File: config.mk
export PLATFORM = ihp-sg13g2
export DESIGN_NAME = count_stream_monitor
export DESIGN_NICKNAME = d
export VERILOG_FILES = /design/src/rtl/count_stream_monitor_pkg.sv /design/src/rtl/count_stream_monitor_hex_to_seg7.sv /design/src/rtl/count_stream_monitor.sv
export SDC_FILE = /design/constraint.sdc
export NUM_CORES = 1
export LEC_CHECK = 0
export ABC_AREA = 1
export CORE_AREA = 18 18 90 93
export CTS_BUF_LIST = sg13g2_buf_8
export CTS_CLUSTER_DIAMETER = 100
export DETAILED_ROUTE_END_ITERATION = 7
export DIE_AREA = 0 0 108 111
export DONT_BUFFER_PORTS = 1
export PLACE_DENSITY_LB_ADDON = 0.2
export SKIP_CTS_REPAIR_TIMING = 1
export SYNTH_ARGS = -nofsm -noshare
export SYNTH_HDL_FRONTEND = slang
export SYNTH_HIERARCHICAL = 1
export SYNTH_SLANG_ARGS = --single-unit
File: constraint.sdc
create_clock -name clk -period 2.5 [get_ports clk]
set_clock_uncertainty 0.05 [all_clocks]
set_input_delay 0.125 -clock clk [delete_from_list [all_inputs] [get_ports clk]]
set_output_delay 0.125 -clock clk [all_outputs]
set_load 0.005 [all_outputs]
File: src/rtl/count_stream_monitor_pkg.sv
// ----------------------------------------------------------------------------
// count_mon_pkg
// Shared types and constants for the count stream monitor:
//   - state_t   : tracking FSM states (IDLE, TRACK, ERROR)
//   - SEG_HEX   : hex digit to 7-segment pattern table, bit order {g,f,e,d,c,b,a}
//   - SEG_BLANK : all segments off
//   - DP_TIMER_W: width of the decimal-point stretch timer (holds 1..15)
//   - hex7()    : table lookup helper
// ----------------------------------------------------------------------------
package count_mon_pkg;

  typedef enum logic [1:0] {
    IDLE  = 2'd0,
    TRACK = 2'd1,
    ERROR = 2'd2
  } state_t;

  localparam int DP_TIMER_W = 4;

  localparam logic [6:0] SEG_BLANK = 7'h00;

  // Active-high segments, {g,f,e,d,c,b,a}; lower-case b and d shapes for 0xB/0xD.
  localparam logic [6:0] SEG_HEX [16] = '{
    7'h3F, 7'h06, 7'h5B, 7'h4F,
    7'h66, 7'h6D, 7'h7D, 7'h07,
    7'h7F, 7'h6F, 7'h77, 7'h7C,
    7'h39, 7'h5E, 7'h79, 7'h71
  };

  function automatic logic [6:0] hex7(input logic [3:0] nibble);
    return SEG_HEX[nibble];
  endfunction

endpackage

File: src/rtl/count_stream_monitor_hex_to_seg7.sv
// ----------------------------------------------------------------------------
// hex_to_seg7
// Purely combinational hex digit to 7-segment decoder. The parent registers
// the result, so this block carries no state.
// Ports:
//   nibble  in  4  hex digit to display
//   seg     out 7  segment pattern {g,f,e,d,c,b,a}, active-high
// ----------------------------------------------------------------------------
module hex_to_seg7
  import count_mon_pkg::*;
(
  input  logic [3:0] nibble,
  output logic [6:0] seg
);

  // Table lookup of the segment pattern for the current digit.
  always_comb begin
    seg = SEG_BLANK;
    seg = hex7(nibble);
  end

endmodule

File: src/rtl/count_stream_monitor.sv
// ----------------------------------------------------------------------------
// count_stream_monitor
// Watches the count stream of an upstream free-running counter. Each sampled
// value must either repeat the previous one or step by +1 modulo 2^WIDTH.
// The first illegal step raises a sticky error and captures the bad value.
// Wrap-arounds (all-ones -> zero) are counted in a saturating counter and
// stretched onto the decimal point for DP_HOLD cycles. The low nibble of
// every sample is shown on a registered hex 7-segment display.
//
// Parameters:
//   WIDTH   width of count_in (>= 4; the display shows count_in[3:0])
//   WRAP_W  width of the saturating wrap counter
//   DP_HOLD decimal-point stretch length in cycles, 1..15
// Ports:
//   clk        in  1       clock, rising edge
//   rst        in  1       synchronous reset, active-high
//   count_in   in  WIDTH   value from the upstream counter
//   sample_en  in  1       count_in valid this cycle
//   clear_err  in  1       drop the error and resynchronise
//   seg        out 7       registered segment drive {g,f,e,d,c,b,a}
//   dp         out 1       registered decimal point, stretched after a wrap
//   wrap_cnt   out WRAP_W  saturating count of observed wraps
//   err        out 1       sticky step-error flag
//   err_value  out WIDTH   count_in value that caused the error
// ----------------------------------------------------------------------------
module count_stream_monitor
  import count_mon_pkg::*;
#(
  parameter int WIDTH   = 4,
  parameter int WRAP_W  = 8,
  parameter int DP_HOLD = 4
) (
  input  logic              clk,
  input  logic              rst,
  input  logic [WIDTH-1:0]  count_in,
  input  logic              sample_en,
  input  logic              clear_err,
  output logic [6:0]        seg,
  output logic              dp,
  output logic [WRAP_W-1:0] wrap_cnt,
  output logic              err,
  output logic [WIDTH-1:0]  err_value
);

  localparam logic [WIDTH-1:0]      CNT_ONE   = {{(WIDTH-1){1'b0}}, 1'b1};
  localparam logic [WIDTH-1:0]      CNT_ONES  = {WIDTH{1'b1}};
  localparam logic [WIDTH-1:0]      CNT_ZERO  = {WIDTH{1'b0}};
  localparam logic [WRAP_W-1:0]     WRAP_ONE  = {{(WRAP_W-1){1'b0}}, 1'b1};
  localparam logic [WRAP_W-1:0]     WRAP_MAX  = {WRAP_W{1'b1}};
  localparam logic [WRAP_W-1:0]     WRAP_ZERO = {WRAP_W{1'b0}};
  localparam logic [DP_TIMER_W-1:0] TMR_ZERO  = {DP_TIMER_W{1'b0}};
  localparam logic [DP_TIMER_W-1:0] TMR_ONE   = {{(DP_TIMER_W-1){1'b0}}, 1'b1};
  localparam logic [DP_TIMER_W-1:0] TMR_LOAD  = DP_TIMER_W'(DP_HOLD);

  // State and datapath registers
  state_t                state_q,     state_d;
  logic [WIDTH-1:0]      prev_q,      prev_d;
  logic [6:0]            seg_q,       seg_d;
  logic                  dp_q,        dp_d;
  logic [DP_TIMER_W-1:0] dp_timer_q,  dp_timer_d;
  logic [WRAP_W-1:0]     wrap_cnt_q,  wrap_cnt_d;
  logic                  err_q,       err_d;
  logic [WIDTH-1:0]      err_value_q, err_value_d;

  logic [WIDTH-1:0]      exp_next;
  logic                  wrap_hit;
  logic [6:0]            hex_seg;

  hex_to_seg7 u_hex_to_seg7 (
    .nibble (count_in[3:0]),
    .seg    (hex_seg)
  );

  // Expected next value of a legal step; wraps naturally at WIDTH bits.
  assign exp_next = prev_q + CNT_ONE;

  // Next-state, tracking check, wrap counting and display/dp timing.
  always_comb begin
    state_d     = state_q;
    prev_d      = prev_q;
    seg_d       = seg_q;
    wrap_cnt_d  = wrap_cnt_q;
    err_d       = err_q;
    err_value_d = err_value_q;
    wrap_hit    = 1'b0;

    // Stretch timer free-runs down to zero regardless of sampling.
    if (dp_timer_q != TMR_ZERO) begin
      dp_timer_d = dp_timer_q - TMR_ONE;
    end else begin
      dp_timer_d = TMR_ZERO;
    end

    if (sample_en) begin
      seg_d = hex_seg;
      case (state_q)
        IDLE: begin
          // First sample after reset/clear only establishes the reference.
          prev_d  = count_in;
          state_d = TRACK;
        end
        TRACK: begin
          if (count_in == prev_q) begin
            prev_d = prev_q;
          end else if (count_in == exp_next) begin
            prev_d   = count_in;
            wrap_hit = (prev_q == CNT_ONES);
          end else begin
            // Keep prev at the last good value so the capture is the bad one.
            err_d       = 1'b1;
            err_value_d = count_in;
            state_d     = ERROR;
          end
        end
        ERROR: begin
          prev_d = count_in;
        end
        default: begin
          state_d = IDLE;
        end
      endcase
    end else begin
      state_d = state_q;
    end

    if (wrap_hit) begin
      // A wrap inside an active stretch restarts it.
      dp_timer_d = TMR_LOAD;
      if (wrap_cnt_q != WRAP_MAX) begin
        wrap_cnt_d = wrap_cnt_q + WRAP_ONE;
      end else begin
        wrap_cnt_d = WRAP_MAX;
      end
    end else begin
      wrap_cnt_d = wrap_cnt_d;
    end

    // Clear has priority over an error detected in the same cycle.
    if (clear_err) begin
      err_d       = 1'b0;
      err_value_d = CNT_ZERO;
      state_d     = IDLE;
    end else begin
      err_d       = err_d;
    end

    dp_d = (dp_timer_d != TMR_ZERO);
  end

  // Register update with synchronous reset.
  always_ff @(posedge clk) begin
    if (rst) begin
      state_q     <= IDLE;
      prev_q      <= CNT_ZERO;
      seg_q       <= SEG_BLANK;
      dp_q        <= 1'b0;
      dp_timer_q  <= TMR_ZERO;
      wrap_cnt_q  <= WRAP_ZERO;
      err_q       <= 1'b0;
      err_value_q <= CNT_ZERO;
    end else begin
      state_q     <= state_d;
      prev_q      <= prev_d;
      seg_q       <= seg_d;
      dp_q        <= dp_d;
      dp_timer_q  <= dp_timer_d;
      wrap_cnt_q  <= wrap_cnt_d;
      err_q       <= err_d;
      err_value_q <= err_value_d;
    end
  end

  assign seg       = seg_q;
  assign dp        = dp_q;
  assign wrap_cnt  = wrap_cnt_q;
  assign err       = err_q;
  assign err_value = err_value_q;

endmodule

File: ihp-sg13g2_excerpts/config.mk
# Excerpt of ihp-sg13g2/config.mk
# A value set with ?= is a default, which the design's own settings replace.
export DONT_USE_CELLS += \
sg13g2_lgcp_1 \
sg13g2_sighold \
sg13g2_slgcp_1 \
sg13g2_dfrbp_2
export MIN_ROUTING_LAYER    ?= Metal2
export MAX_ROUTING_LAYER    ?= Metal5
File: ihp-sg13g2_excerpts/tech.lef
# Excerpt of ihp-sg13g2/lef/sg13g2_tech.lef
LAYER Metal2
  TYPE ROUTING ;
  DIRECTION VERTICAL ;
  PITCH 0.48 ;
  WIDTH 0.20 ;
END Metal2
LAYER Metal3
  TYPE ROUTING ;
  DIRECTION HORIZONTAL ;
  PITCH 0.42 ;
  WIDTH 0.20 ;
END Metal3
LAYER Metal4
  TYPE ROUTING ;
  DIRECTION VERTICAL ;
  PITCH 0.48 ;
  WIDTH 0.20 ;
END Metal4
LAYER Metal5
  TYPE ROUTING ;
  DIRECTION HORIZONTAL ;
  PITCH 0.42 ;
  WIDTH 0.20 ;
END Metal5
# Excerpt of ihp-sg13g2/lef/sg13g2_stdcell.lef
SITE CoreSite
  CLASS CORE ;
  SIZE 0.48 BY 3.78 ;
END CoreSite
File: ihp-sg13g2_excerpts/setRC.tcl
# Excerpt of ihp-sg13g2/setRC.tcl
# kohm/um and pF/um, for estimates until the routed wires are extracted.
set_layer_rc -layer Metal2 -resistance 2.53519E-03 -capacitance 1.69121E-04
set_layer_rc -layer Metal3 -resistance 1.54329E-03 -capacitance 1.82832E-04
set_layer_rc -layer Metal4 -resistance 6.31424E-04 -capacitance 1.66454E-04
set_layer_rc -layer Metal5 -resistance 6.84051E-04 -capacitance 8.57431E-05
set_wire_rc -signal -resistance 2.07259E-03 -capacitance 1.73072E-04
set_wire_rc -clock -resistance 2.48603E-03 -capacitance 1.44812E-04
File: ihp-sg13g2_excerpts/cells.lib
/* Excerpt of the cell library that the flow read, with its values unchanged. It holds, for a
   selection of cell families, the type with the most instances after synthesis of the first run.
   Some cells of the worst setup path after synthesis of the first run are included. Delay tables
   are given for some arcs of that path, cut to the rows and columns near its slews and loads. Where
   several tables fit an arc's edges, the slowest sets its delay; tables that set no delay on this
   path are left out. Further tables are examples, with their first few index points only. Other
   cells, attributes and tables are omitted. */
/* ihp-sg13g2/lib/sg13g2_stdcell_typ_1p20V_25C.lib */
library (sg13g2_stdcell_typ_1p20V_25C) {
  delay_model : table_lookup;
  capacitive_load_unit (1,pf);
  leakage_power_unit : "1pW";
  time_unit : "1ns";
  voltage_unit : "1V";
  nom_temperature : 25;
  nom_voltage : 1.2;
  operating_conditions (sg13g2_stdcell_typ_1p20V_25C) {
    process : 1;
    temperature : 25;
    voltage : 1.2;
  }
  lu_table_template (TIMING_DELAY_7x7ds1) {
    variable_1 : input_net_transition;
    variable_2 : total_output_net_capacitance;
  }
  power_lut_template (passive_POWER_7x1ds1) {
    variable_1 : input_transition_time;
  }
  cell (sg13g2_a21o_1) {
    area : 12.7008;
    pin (X) {
      direction : "output";
      function : "((A1*A2)+B1)";
      timing () {
        related_pin : "B1";
        timing_sense : positive_unate;
        timing_type : combinational;
        when : "(A1 * !A2)";
        cell_fall (TIMING_DELAY_7x7ds1) {
          index_1 ("0.0186, 0.0966");
          index_2 ("0.001, 0.0234, 0.039");
          values ( \
            "0.0901402, 0.154753, 0.190701", \
            "0.12255, 0.187535, 0.223801" \
          );
        }
      }
    }
    pin (A1) {
      direction : "input";
      capacitance : 0.00271758;
      rise_capacitance : 0.00270998;
      fall_capacitance : 0.00272519;
    }
    pin (A2) {
      direction : "input";
      capacitance : 0.00280734;
      rise_capacitance : 0.00285139;
      fall_capacitance : 0.00276328;
    }
    pin (B1) {
      direction : "input";
      capacitance : 0.00263163;
      rise_capacitance : 0.00269596;
      fall_capacitance : 0.00256731;
    }
  }
  cell (sg13g2_a21oi_1) {
    area : 9.072;
    cell_leakage_power : 114.477;
    pin (Y) {
      direction : "output";
      function : "!((A1*A2)+B1)";
    }
    pin (A1) {
      direction : "input";
      capacitance : 0.00301392;
      rise_capacitance : 0.00298592;
      fall_capacitance : 0.00304192;
    }
    pin (A2) {
      direction : "input";
      capacitance : 0.00304949;
      rise_capacitance : 0.00309582;
      fall_capacitance : 0.00300316;
    }
    pin (B1) {
      direction : "input";
      capacitance : 0.00287829;
      rise_capacitance : 0.0029488;
      fall_capacitance : 0.00280779;
    }
  }
  cell (sg13g2_buf_8) {
    area : 23.5872;
    pin (X) {
      direction : "output";
      function : "A";
      timing () {
        related_pin : "A";
        timing_sense : positive_unate;
        timing_type : combinational;
        cell_fall (TIMING_DELAY_7x7ds1) {
          index_1 ("0.0966, 0.174, 0.3294");
          index_2 ("0.001, 0.1872, 0.312");
          values ( \
            "0.100198, 0.166951, 0.202729", \
            "0.124937, 0.193854, 0.229647", \
            "0.160674, 0.234479, 0.270332" \
          );
        }
      }
    }
    pin (A) {
      direction : "input";
      capacitance : 0.00856578;
      rise_capacitance : 0.00870885;
      fall_capacitance : 0.00842272;
    }
  }
  cell (sg13g2_dfrbpq_1) {
    area : 48.9888;
    cell_leakage_power : 510.516;
    pin (Q) {
      direction : "output";
      function : "IQ";
      timing () {
        related_pin : "CLK";
        timing_sense : non_unate;
        timing_type : rising_edge;
        cell_rise (TIMING_DELAY_7x7ds1) {
          index_1 ("0.0186, 0.0966");
          index_2 ("0.001, 0.0234");
          values ( \
            "0.156312, 0.221556", \
            "0.193883, 0.259702" \
          );
        }
      }
    }
    pin (CLK) {
      direction : "input";
      capacitance : 0.00276968;
      rise_capacitance : 0.00296935;
      fall_capacitance : 0.00253673;
      internal_power () {
        rise_power (passive_POWER_7x1ds1) {
          index_1 ("0.0186, 0.0966");
          values ( \
            "0.0110468, 0.0106605" \
          );
        }
      }
    }
    pin (D) {
      direction : "input";
      capacitance : 0.00141962;
      rise_capacitance : 0.00140953;
      fall_capacitance : 0.00142972;
    }
    pin (RESET_B) {
      direction : "input";
      capacitance : 0.00508666;
      rise_capacitance : 0.00509659;
      fall_capacitance : 0.00507838;
    }
    ff (IQ,IQN) {
      clear : "RESET_B'";
      clocked_on : "CLK";
      next_state : "D";
    }
  }
  cell (sg13g2_inv_1) {
    area : 5.4432;
    cell_leakage_power : 63.0032;
    pin (Y) {
      direction : "output";
      function : "!(A)";
    }
    pin (A) {
      direction : "input";
      capacitance : 0.00286745;
      rise_capacitance : 0.0029192;
      fall_capacitance : 0.00281571;
    }
  }
  cell (sg13g2_inv_2) {
    area : 7.2576;
    pin (Y) {
      direction : "output";
      function : "!(A)";
      timing () {
        related_pin : "A";
        timing_sense : negative_unate;
        timing_type : combinational;
        cell_fall (TIMING_DELAY_7x7ds1) {
          index_1 ("0.0186, 0.0966, 0.174");
          index_2 ("0.001, 0.0468");
          values ( \
            "0.0173028, 0.0716669", \
            "0.0342181, 0.117249", \
            "0.0429622, 0.15119" \
          );
        }
      }
    }
    pin (A) {
      direction : "input";
      capacitance : 0.00567488;
      rise_capacitance : 0.0057764;
      fall_capacitance : 0.00557335;
    }
  }
  cell (sg13g2_nand2_1) {
    area : 7.2576;
    cell_leakage_power : 81.2456;
    pin (Y) {
      direction : "output";
      function : "!(A*B)";
      timing () {
        related_pin : "A";
        timing_sense : negative_unate;
        timing_type : combinational;
        cell_rise (TIMING_DELAY_7x7ds1) {
          index_1 ("0.0186, 0.0966, 0.174");
          index_2 ("0.001, 0.0234");
          values ( \
            "0.022718, 0.0868603", \
            "0.0437056, 0.129513", \
            "0.0541793, 0.163308" \
          );
        }
      }
    }
    pin (A) {
      direction : "input";
      capacitance : 0.00288593;
      rise_capacitance : 0.00292764;
      fall_capacitance : 0.00284422;
    }
    pin (B) {
      direction : "input";
      capacitance : 0.00297812;
      rise_capacitance : 0.00309603;
      fall_capacitance : 0.0028602;
    }
  }
  cell (sg13g2_nor2_1) {
    area : 7.2576;
    cell_leakage_power : 82.9235;
    pin (Y) {
      direction : "output";
      function : "!(A+B)";
    }
    pin (A) {
      direction : "input";
      capacitance : 0.00304068;
      rise_capacitance : 0.00301218;
      fall_capacitance : 0.00306918;
    }
    pin (B) {
      direction : "input";
      capacitance : 0.00291906;
      rise_capacitance : 0.00299277;
      fall_capacitance : 0.00284534;
    }
  }
}
Cells and area after synthesis of the first run, for the excerpt's cell types
cells by type
  cell type                      count  area (µm²)
  inv_1                          38     206.8
  a21oi_1                        34     308.4
  nand2_1                        32     232.2
  dfrbpq_1                       31     1518.7
  nor2_1                         19     137.9
  a21o_1                         4      50.8
  inv_2                          4      29.0
  buf_8                          2      47.2
  types not in the excerpt (16)  73     738.4
  total                          237    3269.5

Slew, load and delay along the worst setup path after synthesis of the first run
OpenSTA, ideal clock, no wires.

launch
  path type = register -> register
  launch clock arrival = 0.0000 ns

arcs
  cell type  timing arc  edge in and out  input slew (ns)  fanout  load capacitance (pF)  cell delay (ns)
  dfrbpq_1   CLK -> Q    rise -> rise     0.0000           3       0.0148                 0.1875
  inv_2      A -> Y      rise -> fall     0.0702           2       0.0085                 0.0405
  nand2_2    B -> Y      fall -> rise     0.0280           2       0.0058                 0.0347
  nand2_1    A -> Y      rise -> fall     0.0270           2       0.0057                 0.0527
  nand2_1    A -> Y      fall -> rise     0.0466           1       0.0029                 0.0364
  nand3_1    A -> Y      rise -> fall     0.0279           1       0.0058                 0.0768
  nor2_2     A -> Y      fall -> rise     0.0741           2       0.0086                 0.0804
  nand2_2    A -> Y      rise -> fall     0.0580           3       0.0113                 0.0633
  inv_2      A -> Y      fall -> rise     0.0566           1       0.0057                 0.0337
  nand2_2    A -> Y      rise -> fall     0.0263           8       0.0277                 0.0897
  buf_8      A -> X      fall -> fall     0.1059           10      0.0284                 0.1130
  a21o_1     B1 -> X     fall -> fall     0.0291           1       0.0059                 0.1086
  a21oi_2    A1 -> Y     fall -> rise     0.0360           1       0.0014                 0.0494

at the end point
  arrival time = 0.9667 ns
  data required time = 2.3250 ns
  slack = 1.3583 ns

==> results of run 1 <==
## cell usage in the layout (no fill, tap or decap), types with 3 or more instances in the layout
| cell | count |
|---|---|
| buf_1 | 4 |
| nand3_1 | 11 |
| buf_8 | 9 |
| nor3_1 | 3 |
| o21ai_1 | 18 |
| xnor2_1 | 7 |
| tiehi | 31 |
| nor2_2 | 4 |
| nand2_1 | 32 |
| a21o_1 | 4 |
| nor2_1 | 19 |
| a21oi_1 | 34 |
| nor2b_1 | 6 |
| nand2_2 | 8 |
| dfrbpq_1 | 31 |
| inv_2 | 4 |
| inv_1 | 39 |
## cell families after synthesis
group	after synthesis
AO/OA/AOI/OAI	59
XOR/XNOR	7
buffers and inverters	49
flip-flops	31
other	1
AND/OR/NAND/NOR	90
## per-layer routing
layer   routed length (um)  GRT usage [%]
Metal2                2780           15.9
Metal3                2130           9.64
Metal4                  82              0
Metal5                   0              0
## Yosys cell counts
cell      number  area [um2]
a21o_1         4        50.8
a21oi_1       34         308
a21oi_2        2        29.0
a22oi_1        1        10.8
buf_1          3        21.8
buf_2          2        18.1
buf_8          2        47.2
dfrbpq_1      31        1520
inv_1         38         207
inv_2          4        29.0
nand2_1       32         232
nand2_2        8        87.1
nand2b_1       2        18.1
nand3_1       11        99.8
nand3b_1       1        12.7
nand4_1        2        21.8
nor2_1        19         138
nor2_2         4        43.5
nor2b_1        6        54.4
nor3_1         3        27.2
nor4_1         2        21.8
o21ai_1       18         163
tiehi          1        7.26
xnor2_1        7         102
## worst max path at each step
stage                     startpoint     endpoint  slack, ns  cells after the start
after detailed placement   prev_q[3]  wrap_cnt[1]       1.12                     12
after global routing       prev_q[3]  wrap_cnt[1]       0.99                     12
after CTS                  prev_q[3]  wrap_cnt[1]       1.11                     12
after global placement     prev_q[0]  wrap_cnt[2]       1.16                     13
final                      prev_q[3]  wrap_cnt[1]       1.10                     12
after floorplan            prev_q[1]  wrap_cnt[3]       1.36                     12
## layout make-up
cell class | count | share of cell area [%]
Sequential cell | 31 | 41.3
Multi-Input combinational cell | 156 | 38.6
Inverter | 42 | 6.41
Tie cell | 31 | 6.11
Clock buffer | 9 | 5.77
Timing Repair Buffer | 6 | 1.68
Clock inverter | 1 | 0.148
## flip-flops by register name, summed over array words and instances, names as in the netlist
name        cells
err             1
prev_q          4
seg             7
state_q         2
wrap_cnt        8
dp_timer_q      4
dp              1
err_value       4
## metrics by stage
stage	area (um2)	hold slack, ns	utilization, %	worst slack, ns
after floorplan	3490	0.128	-	1.36
after global placement	3430	0.137	66.8	1.16
after detailed placement	3430	0.138	66.8	1.12
after CTS	3650	-0.0397	71.0	1.11
after global routing	3680	0.0365	71.6	0.992
final	3680	0.0352	71.6	1.10
## worst max-delay path: stages, from the launching register on
cell	delay (ns)
dfrbpq_1	0.20
xnor2_1	0.13
nand2_1	0.09
nand2_2	0.04
nor2_1	0.04
nor2_2	0.06
nand2_2	0.07
inv_2	0.04
nand2_2	0.05
buf_1	0.14
buf_1	0.15
a21o_1	0.13
a21oi_1	0.07
## power by group
| part | switching [uW] | total [uW] | internal, uW |
|---|---|---|---|
| clock network | 134 | 398 | 264 |
| logic | 49.9 | 77.0 | 27.1 |
| registers | 9.36 | 707 | 698 |
==> summary.md, run 1 <==
| Metric | Value |
|---|---|
| Crit path time final | `1.40 ns` |
| Sum Neg Setup Slack | `0 ns` |
| Area taken by multi-input logic gates | `0.00142 mm2` |
| Hpwl dp | `3.93 mm` |
| Worst-Margin Slew | `0.283 ns` |
| Total power | `1180 uW` |
| Register area share after synthesis | `46.4%` |
| Diodes inserted | `0` |
| Placed insts | `264` |
| Largest net degree at the start of global routing | `18` |
| Min-Delay Endpoint | `state_q[0]` |
| Crit-path max FO | `8` |
| H-Tree Level Count | `3` |
| First-pass GRT wire length | `8.22 mm` |
| Gate Count Post-Synth | `237` |
| CTS root buf | `buf_8` |
| Sink Count | `31` |
| DR vias/cell | `5.39` |
| Die ar. | `0.0120 mm2` |
| DR DRC count | `0` |
| Max-cap violations | `0` |
| Synth-to-layout area growth | `12.5%` |
| Main combinational cell family by area after synthesis | `simple AND/OR/NAND/NOR gates` |
| Tcrit/Tclk final | `56.0%` |
| GRT Residual Overflow | `0` |
| Tightest Hold Check Type | `primary input to flop` |
| Simple-Gate Fraction of Synth Area | `23.1%` |
| FF-to-FF setup slack | `1.10 ns` |
| Worst Path Required | `2.48 ns` |
| Longest Clk Path Bufs | `2` |
| Yosys Warn Count | `4` |
| VDD IR max | `0.00268 V` |
| IO Port Bufs | `0` |
| Worst r2r src | `prev_q[3]` |
| Unrepaired setup endpoints after global routing | `false` |
| Compound-cell area share of the yosys netlist | `17.2%` |
| Worst R2R End | `wrap_cnt[1]` |
| Fmax | `715 MHz` |
| Die Y | `111 um` |
| Detailed Route Iter0 Violations | `59` |
| Total track usage | `6.15%` |
| Xor/xnor cell area share of the yosys netlist | `3.11%` |
| Final ANT Viol Nets | `0` |
| P_leak | `0.104 uW` |
| Final std cells w/o fill | `276` |
| Total number of vias | `1488` |
| Total Nets Final | `285` |
| # IOs | `29` |
| Number of global-route vias before repair | `1430` |
| CTS clk-pin slew, worst paths | `0.03 ns` |
| Die X | `108 um` |
| Startpoint types | `flop` |
| Final setup vio count | `0` |
| Final Hold Viols | `0` |
| Hold path depth | `2` |
| Clock buffer count from CTS | `9` |
| Worst skew pair latency | `0.16 ns` |
| Worst Path Arrival | `1.38 ns` |
| Mean post-synth cell area | `13.8 um2` |
| Final Max Slew Viols | `0` |
| Initial core utilization | `63.7%` |
| Initial antenna violation count | `0` |
| Failing checks | `max-fanout violations` |
| Run status | `complete, but fails checks` |
| PD cells | `321 mW/mm2` |
| Reg area | `0.00152 mm2` |
| CTS tree | `built` |
| Worst-case reg-to-reg path depth | `12` |
| # Taps | `0` |
| Slew HR | `88.7%` |
| #FFs+latches synth | `31` |
| Critical path endpoint category | `flop` |
| Total wire length | `4.99 mm` |
| Num rows | `19` |
| GP Congestion | `0.499` |
| Core area | `0.00514 mm2` |
| Post-Syn Area | `0.00327 mm2` |
| Drt pass-1 iters | `4` |
| DR WL/cell | `18.1 um` |
| CP Class | `flop to flop` |
| Cell variety after synth | `24` |
| Fillcell total | `265` |
| Multiplexer share of the synthesized area | `0%` |
| Ratio of cells with drive above 1 in the final layout | `9.78%` |
| Hold path startpoint | `sample_en` |
| Max-fanout violation count | `1` |
(Power assumes the default switching activity.)
==> inputs of run 2 (changes only) <==
CORE_AREA = 18 18 95 98   (was 18 18 90 93)
DIE_AREA = 0 0 113 116   (was 0 0 108 111)
clock period = 1.26 ns   (was 2.5 ns; I/O delays follow)
==> run 2 against run 1 <==
  * The flow finishes with violations (negative hold slack, max-fanout violations, negative setup slack)
  * Sequential share of layout area shrank 3.4 points
  * Utilization shrank 1.9 points
  * Cell area grew 9.3%
  * Global-route usage shrank 0.25 points
  * Sequential cell count is the same
  * Clock-buffer cell count is the same
  * Maximum frequency grew 9.8%
  * Power grew 100%
  * Critical path type unchanged
  * Largest cell class unchanged
  * Largest power group unchanged
  * Highest routed layer unchanged
==> summary.md, run 2 (same netlist as run 1, synthesis figures left out) <==
| Metric | Value |
|---|---|
| Run status | `complete, but fails checks` |
| Failing checks | `negative hold slack, max-fanout violations, negative setup slack` |
| Commonest cells after routing, fill and taps aside | `38 x inv_1, 31 x tiehi, 29 x dfrbpq_1, 28 x nand2_1, 27 x a21oi_1` |
| Num rows | `20` |
| CTS root buf | `buf_8` |
| Total power | `2390 uW` |
| Largest stage delay, worst path | `0.22 ns` |
| Longest Clk Path Bufs | `2` |
| Tcrit/Tclk final | `101%` |
| Diodes inserted | `0` |
| GP Congestion | `0.478` |
| H-Tree Level Count | `3` |
| Drt pass-1 iters | `4` |
| CTS tree | `built` |
| IO Port Bufs | `0` |
| Internal power | `1980 uW` |
| Critical path's slowest cell | `dfrbpq_2` |
| Worst-Margin Slew | `0.263 ns` |
| Max-fanout violation count | `1` |
| Sw Ratio | `17.1%` |
| # Taps | `0` |
| GRT Residual Overflow | `0` |
| Slew HR | `89.5%` |
| Total Nets Final | `308` |
| Final ANT Viol Nets | `0` |
| Crit path time final | `1.27 ns` |
| Crit-path most repeated cell | `nand2_2` |
| Total wire length | `6.10 mm` |
| Worst skew pair latency | `0.17 ns` |
| DR DRC count | `0` |
| Clock power frac | `33.5%` |
| Number of global-route vias before repair | `1430` |
| PD cells | `594 mW/mm2` |
| Worst Path Required | `1.25 ns` |
| Commonest non-fill, non-tap cell in the layout | `inv_1` |
| Placed insts | `272` |
| Largest net degree at the start of global routing | `18` |
| Die Y | `116 um` |
| Final std cells w/o fill | `299` |
| Post-DP Area | `0.00351 mm2` |
| VDD IR max | `0.00588 V` |
| Pre-CTS WS | `-0.00859 ns` |
| Startpoint types | `flop` |
| Critical path endpoint category | `flop` |
| Hpwl dp | `4.00 mm` |
| FF-to-FF setup slack | `-0.01 ns` |
| Psw | `408 uW` |
| Flop pwr share | `58.8%` |
| Initial antenna violation count | `0` |
| DR vias/cell | `5.46` |
| Final Cell Area | `0.00402 mm2` |
| Synth-to-layout area growth | `23.0%` |
| Detailed Route Iter0 Violations | `108` |
| Crit path max-delay family | `simple AND/OR/NAND/NOR gates` |
| Crit-path max FO | `8` |
| # IOs | `29` |
| Core Util, Final | `69.7%` |
| Largest register FFs | `8` |
| Final setup vio count | `3` |
| CP Class | `flop to flop` |
| Total track usage | `5.90%` |
| Max-cap violations | `0` |
| Core area | `0.00577 mm2` |
| DR WL/cell | `20.4 um` |
| P_leak | `0.133 uW` |
| Fillcell total | `275` |
| Worst Path Arrival | `1.27 ns` |
| Final Max Slew Viols | `0` |
| Clock buffer count from CTS | `9` |
| Die ar. | `0.0131 mm2` |
| Die X | `113 um` |
| Initial core utilization | `56.7%` |
| Tightest Hold Check Type | `primary input to flop` |
| Fin worst setup slack | `-0.0143 ns` |
| Total number of vias | `1632` |
| First-pass GRT wire length | `8.46 mm` |
| Unrepaired setup endpoints after global routing | `true` |
| CTS clk-pin slew, worst paths | `0.02 ns` |
| Comb power frac | `7.6%` |
| Final Hold Viols | `16` |
| Final hold slack | `-0.105 ns` |
| Ratio of cells with drive above 1 in the final layout | `16.4%` |
| Cell Chain, Critical Path | `inv_4 > nand2_2 > nand2_2 > nand2_2 > nand3_1 > nor2_2 > nand2_2 > inv_2 > nand2_2 > buf_8 > a21oi_1 > a21oi_1 > nor2_1` |
| Buf/Inv on CP | `3` |
| Fmax | `785 MHz` |
| Sink Count | `31` |
==> run 2: cell types whose count changed in the layout (fill, tap and decap cells not counted), moves of 3 or more <==
| cell | delta |
|---|---|
| a21oi_1 | -7 |
| a21oi_2 | +7 |
| buf_1 | +16 |
| buf_8 | +4 |
| dlygate4sd3_1 | +3 |
| nand2_1 | -4 |
| nand2_2 | +4 |
==> run 2: stage by stage <==
stage / TNS (ns) / hold WS (ns)
after global routing: -1.12 / -0.108
after detailed placement: -0.0254 / 0.0784
after CTS: -0.373 / -0.101
after global placement: 0 / 0.0767
after floorplan: 0 / 0.0657
final: -0.0299 / -0.105
==> run 2: metal layers <==
layer / GRT usage (%) / routed length (um)
Metal5: 0 / 0
Metal4: 0 / 105
Metal3: 9.21 / 2530
Metal2: 14.9 / 3460
==> run 2: area by class of cell <==
| type | instances | area, um2 | share of cell area [%] |
|---|---|---|---|
| sequential | 31 | 1520 | 37.8 |
| clock buffer | 9 | 212 | 5.28 |
| tie | 31 | 225 | 5.59 |
| clock inverter | 1 | 5.44 | 0.135 |
| timing repair buffer | 29 | 321 | 7.98 |
| inverter | 42 | 245 | 6.09 |
| multi-input combinational | 156 | 1490 | 37.1 |
==> run 2: worst register-to-register path, stage by stage, from the launching register on <==
cell      delay, ns
dfrbpq_2       0.22
inv_4          0.04
nand2_2        0.04
nand2_2        0.05
nand2_2        0.03
nand3_1        0.11
nor2_2         0.09
nand2_2        0.07
inv_2          0.03
nand2_2        0.11
buf_8          0.13
a21oi_1        0.06
a21oi_1        0.05
nor2_1         0.07
==> run 2: final timing paths <==
| check | from | to | depth (start not counted) |
|---|---|---|---|
| hold / removal | rst | wrap_cnt[6] | 1 |
| setup reg to reg | prev_q[1] | wrap_cnt[0] | 13 |
| setup / recovery | prev_q[1] | wrap_cnt[0] | 13 |
| hold reg to reg | err | err | 2 |
==> run 2: power by group through the flow <==
stage	Sequential, uW	Combinational, uW	Clock [uW]
CTS	1400	145	812
detailed placement	1410	144	0
floorplan	1410	131	0
global placement	1410	141	0
finish	1410	182	801
global route	1410	202	857
